--- src/rtl/prescaler_pkg.sv ---
// -----------------------------------------------------------------------------
// prescaler_pkg
// Shared constants and helpers for the prescaler bank.
//   DEFAULT_NUM_CH / DEFAULT_CNT_W / DEFAULT_DIV : default top-level parameters
//   MIN_DIV   : smallest usable divisor; a requested divisor of 1 runs as this
//   ch_idx_w(): width of the channel-select field (never less than 1 bit)
// -----------------------------------------------------------------------------
package prescaler_pkg;

  localparam int DEFAULT_NUM_CH = 4;
  localparam int DEFAULT_CNT_W  = 16;
  localparam int DEFAULT_DIV    = 400;
  localparam int MIN_DIV        = 2;

  // A one-channel bank still needs a 1-bit select port.
  function automatic int ch_idx_w(input int num_ch);
    return (num_ch > 1) ? $clog2(num_ch) : 1;
  endfunction

endpackage

--- src/rtl/prescaler_channel.sv ---
// -----------------------------------------------------------------------------
// prescaler_channel
// One clock-divider channel: counts 0..D-1 and wraps, where D is the active
// divisor. A new divisor is parked in a pending slot and only becomes active at
// a period boundary, so no clockOut phase is ever shortened. D=0 disables the
// channel (outputs low, count held at 0); D=1 runs as D=2.
//
// Optional feature (macro PRESCALER_SYNC_EN): i_sync forces a period boundary
// (count restarts at 0, any pending divisor is applied).
//
// Ports
//   clockIn      : clock
//   resetN       : asynchronous active-low reset
//   i_load_en    : store i_load_div into the pending slot this edge
//   i_load_div   : divisor to store
//   i_sync       : restart pulse (PRESCALER_SYNC_EN only)
//   o_pend_valid : pending slot occupied
//   o_clk        : divided clock, registered
//   o_tick       : one-cycle pulse in the last cycle of each period, registered
// -----------------------------------------------------------------------------
module prescaler_channel
  import prescaler_pkg::*;
#(
  parameter int CNT_W     = DEFAULT_CNT_W,
  parameter int DIV_RESET = DEFAULT_DIV
) (
  input  logic             clockIn,
  input  logic             resetN,
  input  logic             i_load_en,
  input  logic [CNT_W-1:0] i_load_div,
`ifdef PRESCALER_SYNC_EN
  input  logic             i_sync,
`endif
  output logic             o_pend_valid,
  output logic             o_clk,
  output logic             o_tick
);

  localparam logic [CNT_W-1:0] ONE = CNT_W'(1);

  logic [CNT_W-1:0] r_count;
  logic [CNT_W-1:0] r_div;
  logic [CNT_W-1:0] r_pend;
  logic             r_pend_valid;
  logic             r_clk;
  logic             r_tick;

  logic             w_bound;
  logic [CNT_W-1:0] w_count_nxt;
  logic [CNT_W-1:0] w_div_nxt;
  logic             w_pend_valid_nxt;
  logic             w_clk_nxt;
  logic             w_tick_nxt;

  // Next state is computed as a whole so the output registers are derived from
  // the same count/divisor that the counter registers will hold next cycle;
  // that keeps clockOut/tick exactly aligned with the count they describe.
  always_comb begin
    // NOTE: every variable gets a default before any branch, otherwise a path
    // that skips an assignment would infer a latch.
    w_count_nxt      = r_count + ONE;
    w_div_nxt        = r_div;
    w_pend_valid_nxt = r_pend_valid;

    // A disabled channel has no period, so every cycle is a boundary.
    w_bound = (r_div == '0) || (r_count == r_div - ONE);
`ifdef PRESCALER_SYNC_EN
    w_bound = w_bound || i_sync;
`endif

    if (w_bound) begin
      w_count_nxt = '0;
      if (r_pend_valid) begin
        w_div_nxt        = (r_pend == ONE) ? CNT_W'(MIN_DIV) : r_pend;
        w_pend_valid_nxt = 1'b0;
      end
    end

    // A load is only ever accepted into an empty slot, so it never collides
    // with the apply above; it simply refills the slot for the next boundary.
    if (i_load_en) begin
      w_pend_valid_nxt = 1'b1;
    end

    w_clk_nxt  = (w_div_nxt != '0) && (w_count_nxt >= (w_div_nxt >> 1));
    w_tick_nxt = (w_div_nxt != '0) && (w_count_nxt == w_div_nxt - ONE);
  end

  // NOTE: sequential state uses non-blocking assignments only, so every flop
  // samples the pre-edge values regardless of statement order.
  always_ff @(posedge clockIn or negedge resetN) begin
    if (!resetN) begin
      r_count      <= '0;
      r_div        <= CNT_W'(DIV_RESET);
      // NOTE: the pending data is reset along with its valid bit; it is a
      // single register, not a memory, and resetting it keeps state fully
      // defined after reset at negligible cost.
      r_pend       <= '0;
      r_pend_valid <= 1'b0;
      r_clk        <= 1'b0;
      r_tick       <= 1'b0;
    end else begin
      r_count      <= w_count_nxt;
      r_div        <= w_div_nxt;
      r_pend_valid <= w_pend_valid_nxt;
      r_clk        <= w_clk_nxt;
      r_tick       <= w_tick_nxt;
      if (i_load_en) begin
        r_pend <= i_load_div;
      end
    end
  end

  assign o_pend_valid = r_pend_valid;
  assign o_clk        = r_clk;
  assign o_tick       = r_tick;

endmodule

--- src/rtl/prescaler_bank.sv ---
// -----------------------------------------------------------------------------
// prescaler_bank
// NUM_CH independent programmable clock dividers sharing one load port.
// A load (loadValid && loadReady) targets channel loadChannel; loads to a
// channel index >= NUM_CH are accepted and dropped.
//
// Optional feature (macro PRESCALER_SYNC_EN): adds syncIn, which restarts every
// channel at count 0 and applies pending divisors, phase-aligning all outputs.
//
// Ports
//   clockIn     : clock (100 MHz)
//   resetN      : asynchronous active-low reset
//   loadValid   : divisor load request
//   loadReady   : target channel can take a load (0 during reset)
//   loadChannel : target channel of the load
//   loadDivisor : new divisor
//   syncIn      : restart pulse (PRESCALER_SYNC_EN only)
//   clockOut    : divided clock per channel
//   tick        : end-of-period pulse per channel
// -----------------------------------------------------------------------------
module prescaler_bank
  import prescaler_pkg::*;
#(
  parameter  int NUM_CH    = DEFAULT_NUM_CH,
  parameter  int CNT_W     = DEFAULT_CNT_W,
  parameter  int DIV_RESET = DEFAULT_DIV,
  localparam int IDX_W     = ch_idx_w(NUM_CH)
) (
  input  logic              clockIn,
  input  logic              resetN,
  input  logic              loadValid,
  output logic              loadReady,
  input  logic [IDX_W-1:0]  loadChannel,
  input  logic [CNT_W-1:0]  loadDivisor,
`ifdef PRESCALER_SYNC_EN
  input  logic              syncIn,
`endif
  output logic [NUM_CH-1:0] clockOut,
  output logic [NUM_CH-1:0] tick
);

  logic              r_ready;
  logic [NUM_CH-1:0] w_pend_valid;
  logic [NUM_CH-1:0] w_load_en;

  // Holds loadReady low through reset and releases it on the first edge after.
  always_ff @(posedge clockIn or negedge resetN) begin
    if (!resetN) begin
      r_ready <= 1'b0;
    end else begin
      r_ready <= 1'b1;
    end
  end

  // Out-of-range channels match no entry and therefore stay ready.
  always_comb begin
    loadReady = r_ready;
    for (int c = 0; c < NUM_CH; c++) begin
      if ((loadChannel == IDX_W'(c)) && w_pend_valid[c]) begin
        loadReady = 1'b0;
      end
    end
  end

  for (genvar c = 0; c < NUM_CH; c++) begin : g_ch
    assign w_load_en[c] = loadValid && loadReady && (loadChannel == IDX_W'(c));

    prescaler_channel #(
      .CNT_W     (CNT_W),
      .DIV_RESET (DIV_RESET)
    ) u_channel (
      .clockIn      (clockIn),
      .resetN       (resetN),
      .i_load_en    (w_load_en[c]),
      .i_load_div   (loadDivisor),
`ifdef PRESCALER_SYNC_EN
      .i_sync       (syncIn),
`endif
      .o_pend_valid (w_pend_valid[c]),
      .o_clk        (clockOut[c]),
      .o_tick       (tick[c])
    );
  end

endmodule

--- config.mk ---
export PLATFORM = asap7
export DESIGN_NAME = prescaler_bank
export DESIGN_NICKNAME = d
export VERILOG_FILES = /design/src/rtl/prescaler_pkg.sv /design/src/rtl/prescaler_channel.sv /design/src/rtl/prescaler_bank.sv
export SDC_FILE = /design/constraint.sdc
export NUM_CORES = 1
export LEC_CHECK = 0
export BUFFER_PORTS_ARGS = -buffer_cell BUFx3_ASAP7_75t_R
export CAP_MARGIN = 25
export CELL_PAD_IN_SITES_DETAIL_PLACEMENT = 1
export CELL_PAD_IN_SITES_GLOBAL_PLACEMENT = 2
export CORE_ASPECT_RATIO = 0.6
export CORE_UTILIZATION = 40
export CORNER = WC
export DETAILED_ROUTE_END_ITERATION = 8
export PLACE_DENSITY_LB_ADDON = 0.1
export SKIP_LAST_GASP = 1
export SYNTH_ARGS = -nofsm -noshare
export SYNTH_HDL_FRONTEND = slang
export SYNTH_SLANG_ARGS = --single-unit
--- constraint.sdc ---
# times in ps, capacitances in fF
create_clock -name clockIn -period 815 [get_ports clockIn]
set_clock_uncertainty 5 [all_clocks]
set_input_delay 81.5 -clock clockIn [delete_from_list [all_inputs] [get_ports clockIn]]
set_output_delay 81.5 -clock clockIn [all_outputs]
set_load 1 [all_outputs]
--- asap7_excerpts/config.mk ---
# Some lines of asap7/config.mk
# The design's config.mk overrides what is set with ?=.
export DONT_USE_CELLS          = *x1p*_ASAP7* *xp*_ASAP7*
export DONT_USE_CELLS          += SDF* ICG*
export MIN_ROUTING_LAYER       ?= M2
export MIN_CLK_ROUTING_LAYER   ?= M4
export MAX_ROUTING_LAYER       ?= M7
--- asap7_excerpts/tech.lef ---
# Some lines of asap7/lef/asap7_tech_1x_201209.lef
LAYER M1
  TYPE ROUTING ;
  DIRECTION VERTICAL ;
  PITCH 0.036 ;
  WIDTH 0.018 ;
END M1
LAYER M2
  TYPE ROUTING ;
  DIRECTION HORIZONTAL ;
  WIDTH 0.018 ;
  PITCH 0.045 0.036 ;
END M2
LAYER M3
  TYPE ROUTING ;
  DIRECTION VERTICAL ;
  PITCH 0.036 ;
  WIDTH 0.018 ;
END M3
LAYER M4
  TYPE ROUTING ;
  DIRECTION HORIZONTAL ;
  PITCH 0.048 ;
  WIDTH 0.024 ;
END M4
LAYER M5
  TYPE ROUTING ;
  DIRECTION VERTICAL ;
  PITCH 0.048 ;
  WIDTH 0.024 ;
END M5
LAYER M6
  TYPE ROUTING ;
  DIRECTION HORIZONTAL ;
  PITCH 0.064 ;
  WIDTH 0.032 ;
END M6
LAYER M7
  TYPE ROUTING ;
  DIRECTION VERTICAL ;
  PITCH 0.064 ;
  WIDTH 0.032 ;
  TYPE ROUTING ;
  DIRECTION VERTICAL ;
END M7
# Some lines of asap7/lef/asap7sc7p5t_28_R_1x_220121a.lef
SITE asap7sc7p5t
  CLASS CORE ;
  SIZE 0.054 BY 0.270 ;
END asap7sc7p5t
--- asap7_excerpts/setRC.tcl ---
# Some lines of asap7/setRC.tcl
# kohm/um and fF/um, for estimates until the routed wires are extracted.
set_layer_rc -layer M2 -resistance 4.62311E-02 -capacitance 1.84542E-01
set_layer_rc -layer M3 -resistance 3.63251E-02 -capacitance 1.53955E-01
set_layer_rc -layer M4 -resistance 2.03083E-02 -capacitance 1.89434E-01
set_layer_rc -layer M5 -resistance 1.93005E-02 -capacitance 1.71593E-01
set_layer_rc -layer M6 -resistance 1.18619E-02 -capacitance 1.76146E-01
set_layer_rc -layer M7 -resistance 1.25311E-02 -capacitance 1.47030E-01
set_wire_rc -signal -resistance 3.23151E-02 -capacitance 1.73323E-01
set_wire_rc -clock -resistance 5.13971E-02 -capacitance 1.44549E-01
--- asap7_excerpts/cells.lib ---
/* Excerpt of the cell library that the flow read, with its values unchanged. It holds, for a
   selection of cell families, the type with the most total area after synthesis of run 1. Some
   cells of the worst setup path after layout of run 1 are included. Some of that path's arcs have
   their delay table, with only the index points near the path's slews and loads. Of an arc's
   conditions, only those that set its delay on the path are kept. The other tables are samples, cut
   to their first index points. Units and nominal conditions, the same in each file, are given once.
   Everything else is left out. */
/* asap7/lib/NLDM/asap7sc7p5t_AO_RVT_SS_nldm_211120.lib.gz */
library (asap7sc7p5t_AO_RVT_SS_nldm_211120) {
  delay_model : table_lookup;
  capacitive_load_unit (1,ff);
  leakage_power_unit : "1pW";
  time_unit : "1ps";
  voltage_unit : "1V";
  input_threshold_pct_fall : 50;
  input_threshold_pct_rise : 50;
  nom_temperature : 100;
  nom_voltage : 0.63;
  output_threshold_pct_fall : 50;
  output_threshold_pct_rise : 50;
  slew_lower_threshold_pct_fall : 10;
  slew_lower_threshold_pct_rise : 10;
  slew_upper_threshold_pct_fall : 90;
  slew_upper_threshold_pct_rise : 90;
  operating_conditions (PVT_0P63V_100C) {
    process : 1;
    temperature : 100;
    voltage : 0.63;
  }
  lu_table_template (delay_template_7x7_x1) {
    variable_1 : input_net_transition;
    variable_2 : total_output_net_capacitance;
  }
  cell (AO21x2_ASAP7_75t_R) {
    area : 0.10206;
    pin (Y) {
      direction : output;
      function : "(A1 * A2) + (B)";
      timing () {
        related_pin : "B";
        timing_sense : positive_unate;
        timing_type : combinational;
        when : "(!A1 * A2)";
        cell_rise (delay_template_7x7_x1) {
          index_1 ("20, 40, 80, 160");
          index_2 ("1.44, 2.88");
          values ( \
            "27.6767, 32.8423", \
            "34.3185, 39.5038", \
            "43.6878, 49.0631", \
            "56.7503, 62.4705" \
          );
        }
      }
    }
    pin (A1) {
      direction : input;
      capacitance : 0.514953;
      rise_capacitance : 0.514953;
      fall_capacitance : 0.508024;
    }
    pin (A2) {
      direction : input;
      capacitance : 0.529686;
      rise_capacitance : 0.529686;
      fall_capacitance : 0.529582;
    }
    pin (B) {
      direction : input;
      capacitance : 0.530288;
      rise_capacitance : 0.526534;
      fall_capacitance : 0.530288;
    }
  }
}
/* asap7/lib/NLDM/asap7sc7p5t_INVBUF_RVT_SS_nldm_220122.lib.gz */
library (asap7sc7p5t_INVBUF_RVT_SS_nldm_211120) {
  lu_table_template (delay_template_7x7_x1) {
    variable_1 : input_net_transition;
    variable_2 : total_output_net_capacitance;
  }
  cell (BUFx3_ASAP7_75t_R) {
    area : 0.08748;
    pin (Y) {
      direction : output;
      function : "A";
      timing () {
        related_pin : "A";
        timing_sense : positive_unate;
        timing_type : combinational;
        cell_fall (delay_template_7x7_x1) {
          index_1 ("40, 80");
          index_2 ("1.44, 2.88");
          values ( \
            "37.0392, 40.4033", \
            "47.6339, 51.3206" \
          );
        }
      }
    }
    pin (A) {
      direction : input;
      capacitance : 0.587707;
      rise_capacitance : 0.587656;
      fall_capacitance : 0.587707;
    }
  }
}
/* asap7/lib/NLDM/asap7sc7p5t_OA_RVT_SS_nldm_211120.lib.gz */
library (asap7sc7p5t_OA_RVT_SS_nldm_211120) {
  lu_table_template (delay_template_7x7_x1) {
    variable_1 : input_net_transition;
    variable_2 : total_output_net_capacitance;
  }
  cell (OA211x2_ASAP7_75t_R) {
    area : 0.11664;
    pin (Y) {
      direction : output;
      function : "(A1 * B * C) + (A2 * B * C)";
      timing () {
        related_pin : "B";
        timing_sense : positive_unate;
        timing_type : combinational;
        when : "(A1 * !A2 * C)";
        cell_rise (delay_template_7x7_x1) {
          index_1 ("20, 40");
          index_2 ("1.44, 2.88, 5.76");
          values ( \
            "42.9015, 49.4173, 60.3467", \
            "48.0849, 54.5806, 65.5004" \
          );
        }
      }
    }
    pin (A1) {
      direction : input;
      capacitance : 0.452518;
      rise_capacitance : 0.450054;
      fall_capacitance : 0.452518;
    }
    pin (A2) {
      direction : input;
      capacitance : 0.481403;
      rise_capacitance : 0.481403;
      fall_capacitance : 0.480953;
    }
    pin (B) {
      direction : input;
      capacitance : 0.364942;
      rise_capacitance : 0.364942;
      fall_capacitance : 0.359935;
    }
    pin (C) {
      direction : input;
      capacitance : 0.375156;
      rise_capacitance : 0.375156;
      fall_capacitance : 0.368269;
    }
  }
  cell (OA21x2_ASAP7_75t_R) {
    area : 0.10206;
    leakage_power () {
      value : 2495.68;
    }
    pin (Y) {
      direction : output;
      function : "(A1 * B) + (A2 * B)";
    }
    pin (A1) {
      direction : input;
      capacitance : 0.513005;
      rise_capacitance : 0.508331;
      fall_capacitance : 0.513005;
    }
    pin (A2) {
      direction : input;
      capacitance : 0.542924;
      rise_capacitance : 0.542924;
      fall_capacitance : 0.542145;
    }
    pin (B) {
      direction : input;
      capacitance : 0.531608;
      rise_capacitance : 0.531608;
      fall_capacitance : 0.525547;
    }
  }
}
/* asap7/lib/NLDM/asap7sc7p5t_SEQ_RVT_SS_nldm_220123.lib */
library (asap7sc7p5t_SEQ_RVT_SS_nldm_220123) {
  lu_table_template (delay_template_7x7) {
    variable_1 : input_net_transition;
    variable_2 : total_output_net_capacitance;
  }
  power_lut_template (passive_power_template_7x1) {
    variable_1 : input_transition_time;
  }
  cell (DFFASRHQNx1_ASAP7_75t_R) {
    area : 0.37908;
    leakage_power () {
      value : 4004.39;
    }
    pin (QN) {
      direction : output;
      function : "IQN";
      timing () {
        related_pin : "CLK";
        timing_sense : non_unate;
        timing_type : rising_edge;
        cell_rise (delay_template_7x7) {
          index_1 ("10, 20, 40");
          index_2 ("2.88, 5.76");
          values ( \
            "98.8772, 121.191", \
            "102.605, 124.919", \
            "109.524, 131.846" \
          );
        }
      }
    }
    pin (CLK) {
      direction : input;
      capacitance : 0.433982;
      rise_capacitance : 0.433982;
      fall_capacitance : 0.433396;
      internal_power () {
        when : "(!D * !RESETN * !SETN * !QN)";
        rise_power (passive_power_template_7x1) {
          index_1 ("5, 10");
          values ( \
            "0.212268, 0.210696" \
          );
        }
      }
    }
    pin (D) {
      direction : input;
      capacitance : 0.527811;
      rise_capacitance : 0.527811;
      fall_capacitance : 0.521693;
    }
    pin (RESETN) {
      direction : input;
      capacitance : 0.704025;
      rise_capacitance : 0.704025;
      fall_capacitance : 0.701066;
    }
    pin (SETN) {
      direction : input;
      capacitance : 1.02641;
      rise_capacitance : 1.02641;
      fall_capacitance : 1.0259;
    }
    ff (IQN,IQNN) {
      clear : "!SETN";
      clocked_on : "CLK";
      next_state : "!D";
      preset : "!RESETN";
    }
  }
}
/* asap7/lib/NLDM/asap7sc7p5t_SIMPLE_RVT_SS_nldm_211120.lib.gz */
library (asap7sc7p5t_SIMPLE_RVT_SS_nldm_211120) {
  lu_table_template (delay_template_7x7_x1) {
    variable_1 : input_net_transition;
    variable_2 : total_output_net_capacitance;
  }
  cell (AND3x1_ASAP7_75t_R) {
    area : 0.08748;
    leakage_power () {
      value : 1507.8;
    }
    pin (Y) {
      direction : output;
      function : "(A * B * C)";
    }
    pin (A) {
      direction : input;
      capacitance : 0.548668;
      rise_capacitance : 0.547046;
      fall_capacitance : 0.548668;
    }
    pin (B) {
      direction : input;
      capacitance : 0.511133;
      rise_capacitance : 0.511133;
      fall_capacitance : 0.501984;
    }
    pin (C) {
      direction : input;
      capacitance : 0.510343;
      rise_capacitance : 0.510343;
      fall_capacitance : 0.499426;
    }
  }
  cell (AND5x1_ASAP7_75t_R) {
    area : 0.11664;
    pin (Y) {
      direction : output;
      function : "(A * B * C * D * E)";
      timing () {
        related_pin : "A";
        timing_sense : positive_unate;
        timing_type : combinational;
        cell_rise (delay_template_7x7_x1) {
          index_1 ("20, 40, 80");
          index_2 ("5.76, 11.52");
          values ( \
            "87.4629, 125.267", \
            "92.9698, 130.766", \
            "103.052, 140.857" \
          );
        }
      }
    }
    pin (A) {
      direction : input;
      capacitance : 0.481024;
      rise_capacitance : 0.479277;
      fall_capacitance : 0.481024;
    }
    pin (B) {
      direction : input;
      capacitance : 0.433086;
      rise_capacitance : 0.433086;
      fall_capacitance : 0.423627;
    }
    pin (C) {
      direction : input;
      capacitance : 0.431762;
      rise_capacitance : 0.431762;
      fall_capacitance : 0.420615;
    }
    pin (D) {
      direction : input;
      capacitance : 0.431474;
      rise_capacitance : 0.431474;
      fall_capacitance : 0.420947;
    }
    pin (E) {
      direction : input;
      capacitance : 0.469494;
      rise_capacitance : 0.469494;
      fall_capacitance : 0.456673;
    }
  }
  cell (NAND2x1_ASAP7_75t_R) {
    area : 0.08748;
    leakage_power () {
      value : 1019.9;
    }
    pin (Y) {
      direction : output;
      function : "(!A) + (!B)";
    }
    pin (A) {
      direction : input;
      capacitance : 0.924899;
      rise_capacitance : 0.924899;
      fall_capacitance : 0.89242;
    }
    pin (B) {
      direction : input;
      capacitance : 0.924444;
      rise_capacitance : 0.924352;
      fall_capacitance : 0.924444;
    }
  }
  cell (OR4x1_ASAP7_75t_R) {
    area : 0.10206;
    pin (Y) {
      direction : output;
      function : "(A) + (B) + (C) + (D)";
      timing () {
        related_pin : "C";
        timing_sense : positive_unate;
        timing_type : combinational;
        cell_fall (delay_template_7x7_x1) {
          index_1 ("10, 20, 40");
          index_2 ("1.44, 2.88, 5.76, 11.52");
          values ( \
            "63.1459, 73.2411, 89.9646, 119.531", \
            "65.0076, 75.1061, 91.827, 121.428", \
            "68.4598, 78.5703, 95.2756, 124.853" \
          );
        }
      }
    }
    pin (A) {
      direction : input;
      capacitance : 0.553988;
      rise_capacitance : 0.553988;
      fall_capacitance : 0.55117;
    }
    pin (B) {
      direction : input;
      capacitance : 0.50988;
      rise_capacitance : 0.503481;
      fall_capacitance : 0.50988;
    }
    pin (C) {
      direction : input;
      capacitance : 0.505853;
      rise_capacitance : 0.497947;
      fall_capacitance : 0.505853;
    }
    pin (D) {
      direction : input;
      capacitance : 0.524946;
      rise_capacitance : 0.515291;
      fall_capacitance : 0.524946;
    }
  }
  cell (XNOR2x2_ASAP7_75t_R) {
    area : 0.16038;
    leakage_power () {
      value : 3279.96;
    }
    pin (Y) {
      direction : output;
      function : "(A * B) + (!A * !B)";
      timing () {
        related_pin : "B";
        timing_sense : negative_unate;
        timing_type : combinational;
        when : "!A";
        cell_fall (delay_template_7x7_x1) {
          index_1 ("10, 20, 40");
          index_2 ("1.44, 2.88");
          values ( \
            "52.9318, 58.5412", \
            "55.9515, 61.5495", \
            "61.3654, 66.9726" \
          );
        }
      }
    }
    pin (A) {
      direction : input;
      capacitance : 0.902191;
      rise_capacitance : 0.901377;
      fall_capacitance : 0.902191;
    }
    pin (B) {
      direction : input;
      capacitance : 0.858791;
      rise_capacitance : 0.858791;
      fall_capacitance : 0.773648;
    }
  }
}
# ---- The excerpt's cells in the synthesized netlist of run 1
# cell_type count area_um2
set synth_cells_by_type {}
lappend synth_cells_by_type {DFFASRHQNx1 205 77.711}
lappend synth_cells_by_type {XNOR2x2 111 17.802}
lappend synth_cells_by_type {NAND2x1 135 11.810}
lappend synth_cells_by_type {OA21x2 106 10.818}
lappend synth_cells_by_type {AND3x1 106 9.273}
lappend synth_cells_by_type {AND5x1 37 4.316}
lappend synth_cells_by_type {OA211x2 36 4.199}
lappend synth_cells_by_type {OR4x1 17 1.735}
lappend synth_cells_by_type {BUFx3 14 1.225}
lappend synth_cells_by_type {{other types (40)} 915 93.487}
lappend synth_cells_by_type {total 1682 232.376}

# ---- Slew, load and delay along the final worst setup path of run 1
# Extracted parasitics: loads include the wires, and delays are computed at the effective capacitance, not at the whole load.
dict set report layout_path_start {
  kind {register to register}
  launch_clock_arrival_ps 118.8
}
# cell_type pins edge_in_out wire_delay_in_ps input_transition_ps load_cap_fF arc_delay_ps
set layout_path_arcs {}
lappend layout_path_arcs {DFFASRHQNx1 {CLK to QN} {rise to rise} 0.0 26.4 5.05 121.2}
lappend layout_path_arcs {AND4x2 {C to Y} {rise to rise} 1.0 94.9 3.27 77.4}
lappend layout_path_arcs {AND5x1 {A to Y} {rise to rise} 0.6 40.9 0.94 61.6}
lappend layout_path_arcs {XNOR2x2 {B to Y} {rise to fall} 0.1 28.3 1.16 57.1}
lappend layout_path_arcs {OR5x1 {C to Y} {fall to fall} 0.1 17.2 0.65 68.9}
lappend layout_path_arcs {OR4x1 {C to Y} {fall to fall} 0.1 24.8 3.02 76.6}
lappend layout_path_arcs {BUFx3 {A to Y} {fall to fall} 0.4 46.6 2.16 40.4}
lappend layout_path_arcs {AOI221x1 {A2 to Y} {fall to rise} 0.3 16.0 1.59 32.3}
lappend layout_path_arcs {AO21x2 {B to Y} {rise to rise} 0.3 53.6 2.88 42.5}
lappend layout_path_arcs {BUFx3 {A to Y} {rise to rise} 0.6 28.8 1.73 30.8}
lappend layout_path_arcs {XNOR2x2 {B to Y} {rise to fall} 0.2 15.2 0.89 52.4}
lappend layout_path_arcs {XNOR2x2 {B to Y} {fall to rise} 0.1 15.9 0.76 43.1}
lappend layout_path_arcs {AND5x1 {C to Y} {rise to rise} 0.1 15.0 0.97 60.3}
lappend layout_path_arcs {AND4x1 {B to Y} {rise to rise} 0.1 28.2 0.87 47.9}
lappend layout_path_arcs {OA211x2 {B to Y} {rise to rise} 0.2 24.8 0.63 40.5}
dict set report layout_path_end {
  arrival_time_ps 975.8
  required_time_ps 898.7
  path_slack_ps -77.1
}

==> results of run 1 <==
power by group:
| part | switching, mW | total (mW) | leakage, nW | internal [mW] |
|---|---|---|---|---|
| clock network | 0.0975 | 0.203 | 122 | 0.105 |
| logic | 0.336 | 0.755 | 2980 | 0.417 |
| registers | 0.0644 | 0.350 | 499 | 0.285 |
| total | 0.497 | 1.31 | 3600 | 0.808 |
final timing paths:
kind,to,slack [ps],cells after the start
min reg2reg,g_ch[1].u_channel.o_pend_valid,104,1
max in group asynchronous,g_ch[3].u_channel.r_div[4],592,5
min in group asynchronous,g_ch[2].u_channel.r_div[7],16,4
max,g_ch[2].u_channel.o_tick,-77,14
max reg2reg,g_ch[2].u_channel.o_tick,-77,14
min,g_ch[3].u_channel.o_pend_valid,8,2
sequential cells by signal, indices dropped and copies added (netlist names):
signal,cells
g_ch.u_channel.r_pend,64
g_ch.u_channel.o_pend_valid,4
g_ch.u_channel.r_div,64
g_ch.u_channel.o_clk,4
g_ch.u_channel.r_count,64
r_ready,1
g_ch.u_channel.o_tick,4
cell type report:
| cell class | count | area, um^2 |
|---|---|---|
| Timing Repair Buffer | 536 | 42.03 |
| Clock buffer | 18 | 4.957 |
| Inverter | 140 | 6.138 |
| Tie cell | 206 | 9.010 |
| Tap cell | 171 | 4.986 |
| Multi-Input combinational cell | 1233 | 142.3 |
| Sequential cell | 205 | 77.71 |
| Fill cell | 3985 | 281.8 |
| Clock inverter | 7 | 1.210 |
synthesized netlist by cell type, drive strengths merged, types with 37 or more instances:
library cell	count
OR3	60
XNOR2	118
INV	140
DFFASRHQN	205
NAND2	135
BUF	106
AND4	49
OR2	37
OA21	106
NOR2	47
AO21	85
AND3	106
AND5	44
AND2	89
XOR2	71
worst max-delay path, stage by stage (launching register included):
cell and delay, ps:
DFFASRHQNx1 121, AND4x2 77, AND5x1 62, XNOR2x2 57, OR5x1 69, OR4x1 77, BUFx3 40, AOI221x1 32
AO21x2 43, BUFx3 31, XNOR2x2 52, XNOR2x2 43, AND5x1 60, AND4x1 48, OA211x2 40
per-layer routing:
metal  track usage [%]  up-vias  wire length [um]
M5              0.9260        0                69
M2               31.93    11038              3033
M3               19.95      995              2839
M6                   0        0                 0
M7                   0        -                 0
M4               2.442       57               657
M1                   -     7005                 -
what timing repair did:
action                     4_1_cts  5_1_grt
gates cloned                     3        1
setup buffers                   16       13
pin swaps                       43       16
hold endpoints to repair        84        0
hold buffers                    21        0
setup endpoints to repair        8        8
cell families (layout without fill, tap and decap cells):
family,Yosys count,in the layout,synth area share (%)
buffers and inverters,246,701,6.444
and+or+nand+nor,622,623,26.02
other,1,206,0.01882
AOI/OAI and AO/OA,406,408,20.25
DFF,205,205,33.44
xor gates and xnor gates,189,189,13.09
adders and majority gates,13,13,0.7341
metrics by stage:
stage,worst slack [ps],util (%)
final,-77.12,50.57
after global routing,-90.23,50.57
after CTS,-75.55,50.35
after detailed placement,-83.99,48.49
after global placement,-74.62,48.49
after floorplan,-79.56,-
==> impl_metrics.py, run 1 <==
metrics = {
    "run_status": {
        "status": "finished with violations",
        "violations": "setup timing",
    },
    "logic_synthesis": {
        "yosysWarnings": 1,
        "netlist_instances": 1682,
        "synth_flop_cell": "DFFASRHQNx1",
        "yosys.area.top_type": "DFFASRHQNx1",
        "avgSynthCellArea_um2": 0.1382,
        "ys_seq_area_share_pct": 33.44,
        "synth_top_area_share_pct": 33.44,
        "synth_seq_cells": 205,
        "synth_area_leaders": "DFFASRHQNx1 (33%), XNOR2x2 (7.7%), NAND2x1 (5.1%)",
        "ys_types": 49,
        "synthArstFlopShare_pct": 100.0,
        "syn-cell-area_um2": 232.4,
    },
    "critical_path": {
        "critPathRequiredTime_ps": 899,
        "end_kind": "flip-flop",
        "r2r-start": "g_ch[2].u_channel.r_div[0]",
        "arrival_ps": 976,
        "critPathLaunch": "g_ch[2].u_channel.r_div[0]",
        "critPathKind": "flip-flop to flip-flop",
        "critPathLaunchType": "flip-flop",
        "critPathMaxFanout": 6,
    },
    "cts": {
        "cts_buffers": 15,
        "cts_tree": "done",
        "clk_pin_slew_ps": 26,
        "clockBufferDepth": 3,
        "cts_root_buffer": "BUFx8",
        "htreeDepth": 1,
        "insertion_delay_ps": 121,
        "clock_sinks": 205,
    },
    "place": {
        "placed_cells": 2437,
        "place_congestion": 0.5967,
        "hpwl_um": 5232,
        "numPortBuffers": 29,
        "dpl_cell_area_um2": 276.4,
    },
    "global_routing": {
        "track_usage_pct": 11.26,
        "grt_pass1_vias": 17076,
        "grt_max_degree": 76,
        "grt_pass1_wl_um": 9816,
        "grt_overflow": 0,
    },
    "layout": {
        "mostFrequentLayoutCells": "BUFx2 (415), TIEHIx1 (206), DFFASRHQNx1 (205), INVx1 (139), NAND2x1 (132)",
        "fin_nets": 2358,
        "final_common_cell": "BUFx2",
        "fin_cells": 2516,
        "fin_area_um2": 288.3,
        "syn2layout_area_growth_pct": 24.07,
        "insertedDiodeCount": 0,
        "drive_gt1_share_pct": 46.91,
    },
    "detailed_routing": {
        "drt-initial-drc-count": 431,
        "first_pass_iters": 4,
        "ant_nets": 0,
        "wl_um": 6599,
        "viasPerCell": 7.589,
        "wl_per_cell_um": 2.623,
        "vias": 19095,
        "drcViolationCount": 0,
    },
    "timing": {
        "hold_viol_final": 0,
        "worst_slack_ps": -77.12,
        "fin_crit_sh_pct": 109.5,
        "timing.fmax_ghz": 1.121,
        "hold_ws_ps": 8.341,
        "rsz0062_at_grt": "true",
        "worstMarginPinSlew_ps": 223.6,
        "finalCriticalPeriod_ps": 892.1,
        "worst_slew_margin_rel_pct": 30.12,
        "setup_tns_ps": -404.8,
        "finalMaxSlewViolations": 0,
        "setup-violations-final": 7,
    },
    "floorplanning": {
        "fp.dieArea_um2": 684.5,
        "die_x_um": 33.12,
        "die_y_um": 20.67,
        "initial_core_util_pct": 40.76,
        "coreArea_um2": 570.1,
        "num_rows": 68,
        "boundaryPins": 30,
    },
    "min_path": {
        "hp-start": "loadChannel[0]",
        "hold_class": "primary input to flip-flop",
    },
    "job": {
        "maxCapViolations": 0,
    },
    "power": {
        "peakVddDrop_uv": 1911,
        "p_per_area_mw_per_mm2": 4539,
        "power_mw": 1.309,
        "leakage_nw": 3602,
    },
}
Note: power is estimated with default switching activity, not from simulation.
==> inputs of run 2 (changes only) <==
--- a/config.mk
+++ b/config.mk
@@ -10,9 +10,10 @@
 export CELL_PAD_IN_SITES_DETAIL_PLACEMENT = 1
 export CELL_PAD_IN_SITES_GLOBAL_PLACEMENT = 2
 export CORE_ASPECT_RATIO = 0.6
-export CORE_UTILIZATION = 40
+export CORE_UTILIZATION = 48
 export CORNER = WC
 export DETAILED_ROUTE_END_ITERATION = 8
+export MAX_ROUTING_LAYER = M5
 export PLACE_DENSITY_LB_ADDON = 0.1
 export SKIP_LAST_GASP = 1
 export SYNTH_ARGS = -nofsm -noshare
==> constraint.sdc (replaced) <==
# times in ps, capacitances in fF
create_clock -name clockIn -period 1060 [get_ports clockIn]
set_clock_uncertainty 5 [all_clocks]
set_input_delay 106 -clock clockIn [delete_from_list [all_inputs] [get_ports clockIn]]
set_output_delay 106 -clock clockIn [all_outputs]
set_load 1 [all_outputs]
==> impl_metrics.py, run 2 (same netlist as run 1, synthesis figures left out) <==
metrics = {
    "global_routing": {
        "grt_pass1_wl_um": 8641,
        "track_usage_pct": 15.20,
        "grt_overflow": 0,
        "grt_max_degree": 68,
        "grt_pass1_vias": 14983,
    },
    "detailed_routing": {
        "wl_per_cell_um": 2.803,
        "ant_nets": 0,
        "wl_um": 5699,
        "viasPerCell": 8.337,
        "first_pass_iters": 4,
        "drt-initial-drc-count": 438,
        "vias": 16949,
        "drcViolationCount": 0,
    },
    "layout": {
        "drive_gt1_share_pct": 31.97,
        "insertedDiodeCount": 0,
        "fin_nets": 1890,
        "mostFrequentLayoutCells": "TIEHIx1 (206), DFFASRHQNx1 (205), INVx1 (139), NAND2x1 (135), XNOR2x2 (111)",
        "syn2layout_area_growth_pct": 6.984,
        "final_common_cell": "TIEHIx1",
        "fin_cells": 2033,
        "fin_area_um2": 248.6,
        "largest_registers": "g_ch.u_channel.r_count (64), g_ch.u_channel.r_div (64), g_ch.u_channel.r_pend (64)",
        "fill_cells": 3174,
    },
    "place": {
        "place_congestion": 0.6559,
        "dpl_cell_area_um2": 242.8,
        "placed_cells": 2008,
        "hpwl_um": 4496,
        "numPortBuffers": 29,
    },
    "timing": {
        "setup-violations-final": 0,
        "hold_viol_final": 0,
        "fin_crit_sh_pct": 95.61,
        "setup_tns_ps": 0,
        "timing.fmax_ghz": 0.9867,
        "finalCriticalPeriod_ps": 1014,
        "finalMaxSlewViolations": 0,
        "worstMarginPinSlew_ps": 240.6,
        "worst_slew_margin_rel_pct": 24.81,
        "rsz0062_at_grt": "false",
    },
    "job": {
        "maxCapViolations": 0,
    },
    "floorplanning": {
        "coreArea_um2": 474.6,
        "num_rows": 62,
        "die_x_um": 30.41,
        "die_y_um": 19.04,
        "boundaryPins": 30,
        "initial_core_util_pct": 48.96,
        "fp.dieArea_um2": 579.0,
    },
    "cts": {
        "insertion_delay_ps": 120,
        "clock_sinks": 205,
        "cts_root_buffer": "BUFx8",
        "clockBufferDepth": 3,
        "cts_buffers": 14,
        "cts_tree": "done",
        "htreeDepth": 1,
        "clk_pin_slew_ps": 24,
    },
    "min_path": {
        "hold_class": "primary input to async pin",
    },
    "power": {
        "peakVddDrop_uv": 1493,
        "leakage_nw": 2708,
        "p_per_area_mw_per_mm2": 3603,
    },
    "critical_path": {
        "arrival_ps": 1095,
        "critPathMaxFanout": 16,
        "end_kind": "flip-flop",
        "critPathRequiredTime_ps": 1142,
        "critPathLaunchType": "flip-flop",
        "critPathKind": "flip-flop to flip-flop",
    },
    "run_status": {
        "status": "finished clean",
    },
}
==> run 2: power breakdown <==
part / internal, mW / switching, mW
registers: 0.219 / 0.0597
logic: 0.245 / 0.217
clock network: 0.0822 / 0.0699
==> run 2: final timing paths <==
check | start | slack [ps] | to | cells past startpoint
min in group clockIn | loadChannel[1] | 20 | g_ch[2].u_channel.o_pend_valid | 2
worst min-delay path | resetN | 12 | g_ch[3].u_channel.r_count[10] | 2
max in group asynchronous | resetN | 772 | g_ch[2].u_channel.r_div[4] | 3
worst min register to register | g_ch[2].u_channel.r_pend[7] | 98 | g_ch[2].u_channel.r_div[7] | 1
worst max-delay path | g_ch[3].u_channel.r_div[3] | 46 | g_ch[3].u_channel.o_tick | 14
worst max register to register | g_ch[3].u_channel.r_div[3] | 46 | g_ch[3].u_channel.o_tick | 14
==> run 2: worst max-delay path, cell delays in order, from the launching register on <==
cell	delay (ps)
DFFASRHQNx1	106
AND4x1	87
BUFx2	66
AND5x1	66
AO21x1	33
AO22x1	38
AND5x1	66
AO31x2	73
AO32x1	78
AND3x1	73
AND5x1	94
AND3x1	62
NAND2x1	26
XNOR2x2	47
AND5x1	60
==> run 2: repair_timing <==
item / in CTS / in global routing
gates resized for setup: 0 / 0
setup buffers: 0 / 0
hold buffers: 1 / 0
hold endpoints to repair: 42 / 0
==> run 2: cell type report <==
type	count	area [um^2]	area share [%]
Multi-Input combinational cell	1230	139.6	56.17
Sequential cell	205	77.71	31.26
Tie cell	206	9.010	3.624
Inverter	140	6.138	2.469
Timing Repair Buffer	72	5.861	2.358
Clock buffer	19	5.161	2.076
Tap cell	156	4.549	1.830
Clock inverter	5	0.5249	0.2111
==> run 2: per-layer routing <==
layer  up-vias  routed length (um)  track usage (%)
M1        6064                   -                -
M2        9923                2640            33.26
M3         906                2476            20.66
M4          56                 520            2.428
M5           0                  62           0.9747
M6           0                   0                -
M7           -                   0                -
==> run 2: metrics by stage <==
stage	utilization [%]	hold slack, ps	worst slack (ps)	power [mW]
finish	52.38	12.38	46.49	0.8957
detailed placement	51.17	99.00	53.46	0.7417
floorplan	-	58.16	143.1	0.6747
global placement	51.17	99.66	69.59	0.7361
global route	52.38	11.79	14.68	0.9251
CTS	52.38	15.00	49.07	0.8937
==> inputs of run 3 (changes only) <==
--- a/config.mk
+++ b/config.mk
@@ -12,6 +12,7 @@
 export CORE_ASPECT_RATIO = 0.6
 export CORE_UTILIZATION = 48
 export CORNER = WC
+export CTS_BUF_LIST = BUFx4_ASAP7_75t_R BUFx8_ASAP7_75t_R BUFx16f_ASAP7_75t_R
 export DETAILED_ROUTE_END_ITERATION = 8
 export MAX_ROUTING_LAYER = M5
 export PLACE_DENSITY_LB_ADDON = 0.1
--- a/constraint.sdc
+++ b/constraint.sdc
@@ -3,4 +3,4 @@
 set_clock_uncertainty 5 [all_clocks]
 set_input_delay 106 -clock clockIn [delete_from_list [all_inputs] [get_ports clockIn]]
 set_output_delay 106 -clock clockIn [all_outputs]
-set_load 1 [all_outputs]
+set_load 2 [all_outputs]
==> impl_metrics.py, run 3 (same netlist as run 1, synthesis figures left out) <==
metrics = {
    "place": {
        "hpwl_um": 4496,
        "numPortBuffers": 29,
        "place_congestion": 0.6559,
    },
    "timing": {
        "worstMarginPinSlew_ps": 240.6,
        "fin_crit_sh_pct": 95.69,
        "finalCriticalPeriod_ps": 1014,
        "setup-violations-final": 0,
        "finalMaxSlewViolations": 0,
        "rsz0062_at_grt": "false",
        "timing.fmax_ghz": 0.9858,
        "hold_ws_ps": 12.12,
        "hold_viol_final": 0,
        "worst_slew_margin_rel_pct": 24.83,
        "setup_tns_ps": 0,
    },
    "critical_path": {
        "arrival_ps": 1096,
        "r2r-start": "g_ch[3].u_channel.r_div[3]",
        "worst_path_largest_cell_delay_ps": 106,
        "rr_worst_depth": 14,
        "crit_family": "simple AND/OR/NAND/NOR gates",
        "cp_slowest_cell": "DFFASRHQNx1",
        "reg2reg_slack_ps": 46,
        "critPathKind": "flip-flop to flip-flop",
        "end_kind": "flip-flop",
        "critPathLaunchType": "flip-flop",
        "critPathRequiredTime_ps": 1142,
        "reg2reg_to": "g_ch[3].u_channel.o_tick",
        "crit_buf_inv": 1,
        "critPathLaunch": "g_ch[3].u_channel.r_div[3]",
        "crit_chain": "AND4x1, BUFx2, AND5x1, AO21x1, AO22x1, AND5x1, AO31x2, AO32x1, AND3x1, AND5x1, AND3x1, NAND2x1, XNOR2x2, AND5x1",
        "cp_common_cell": "AND5x1",
        "critPathMaxFanout": 16,
    },
    "global_routing": {
        "grt_max_degree": 68,
        "use_m4_pct": 2.421,
        "track_usage_pct": 15.22,
        "busiest_layer": "M2",
        "grt_overflow": 0,
        "grt_pass1_vias": 14980,
        "grt_pass1_wl_um": 8652,
        "m2_usage_pct": 33.28,
        "grt_use_m3_pct": 20.72,
    },
    "cts": {
        "cts_tree": "done",
        "clockBufferDepth": 3,
        "insertion_delay_ps": 119,
        "cts_root_buffer": "BUFx8",
        "ctsResizeCount": 0,
        "htreeDepth": 1,
        "clk_pin_slew_ps": 25,
        "clock_sinks": 205,
        "cts_buffers": 14,
    },
    "run_status": {
        "status": "finished clean",
    },
    "floorplanning": {
        "die_x_um": 30.41,
        "num_rows": 62,
        "initial_core_util_pct": 48.96,
        "die_y_um": 19.04,
        "boundaryPins": 30,
        "coreArea_um2": 474.6,
        "fp.dieArea_um2": 579.0,
    },
    "power": {
        "leakage_nw": 2697,
        "switching_power_mw": 0.3465,
        "pwr-share-comb_pct": 52.4,
        "p_per_area_mw_per_mm2": 3576,
        "p_int_mw": 0.5382,
        "p_seq_share_pct": 31.5,
        "peakVddDrop_uv": 1490,
        "p_sw_share_pct": 39.05,
        "p_clk_share_pct": 16.1,
    },
    "layout": {
        "syn2layout_area_growth_pct": 6.795,
        "fin_nets": 1890,
        "fill_cells": 3175,
        "final-seq-area_um2": 77.71,
        "mostFrequentLayoutCells": "TIEHIx1 (206), DFFASRHQNx1 (205), INVx1 (139), NAND2x1 (135), XNOR2x2 (111)",
        "drive_gt1_share_pct": 31.97,
        "insertedDiodeCount": 0,
        "final_common_cell": "TIEHIx1",
        "multi_input_area_um2": 139.6,
        "largest_registers": "g_ch.u_channel.r_count (64), g_ch.u_channel.r_div (64), g_ch.u_channel.r_pend (64)",
    },
    "detailed_routing": {
        "first_pass_iters": 4,
        "ant_nets": 0,
        "vias": 17118,
        "viasPerCell": 8.420,
        "wl_per_cell_um": 2.817,
        "drcViolationCount": 0,
        "wl_um": 5726,
        "drt-initial-drc-count": 424,
    },
    "min_path": {
        "hold_class": "primary input to async pin",
    },
    "job": {
        "maxCapViolations": 0,
    },
}
-- run 3: layout make-up --
| cell class | instances | share of cell area (%) |
|---|---|---|
| clock buffers | 16 | 1.833 |
| well taps | 156 | 1.833 |
| tie cells | 206 | 3.631 |
| repair buffers | 72 | 2.362 |
| clock inverters | 8 | 0.2820 |
| multi-input cells | 1230 | 56.27 |
| flip-flops and latches | 205 | 31.31 |
| inverters | 140 | 2.473 |
-- run 3: stage by stage --
stage | power [mW] | cell area [um^2] | setup slack [ps] | utilization [%] | cells
after floorplan | 0.6750 | 241.3 | 143.1 | - | 1887
after global placement | 0.7364 | 242.8 | 69.59 | 51.17 | 2008
after detailed placement | 0.7420 | 242.8 | 53.46 | 51.17 | 2008
after CTS | 0.8853 | 248.2 | 49.07 | 52.29 | 2033
after global routing | 0.9167 | 248.2 | 14.68 | 52.29 | 2033
final | 0.8875 | 248.2 | 45.64 | 52.29 | 2033
-- run 3: worst max path at each step --
stage	cells past startpoint	endpoint	slack, ps
after floorplan	14	g_ch[2].u_channel.o_tick	143
after global placement	14	g_ch[3].u_channel.o_tick	70
after detailed placement	14	g_ch[3].u_channel.o_tick	53
after CTS	14	g_ch[3].u_channel.o_tick	49
after global routing	14	g_ch[3].u_channel.o_tick	15
final	14	g_ch[3].u_channel.o_tick	46
-- run 3: power by group through the flow --
stage	clock, mW	sequential [mW]	combinational [mW]
floorplan	0	0.267	0.408
global placement	0	0.281	0.456
detailed placement	0	0.281	0.461
CTS	0.145	0.278	0.462
global route	0.150	0.283	0.484
finish	0.143	0.279	0.465
-- run 3: timing repair --
action	in CTS	in global routing
hold buffers	1	0
setup buffers	0	0
endpoints found under the hold margin	42	0
setup endpoints to repair	0	0
-- run 3: metal layers --
layer,routed length (um),vias to the layer above,share of wire (%)
M1,-,6064,-
M2,2637,10029,46
M3,2487,972,43
M4,537,53,9.4
M5,64,0,1.1
M6,0,0,0
M7,0,-,0
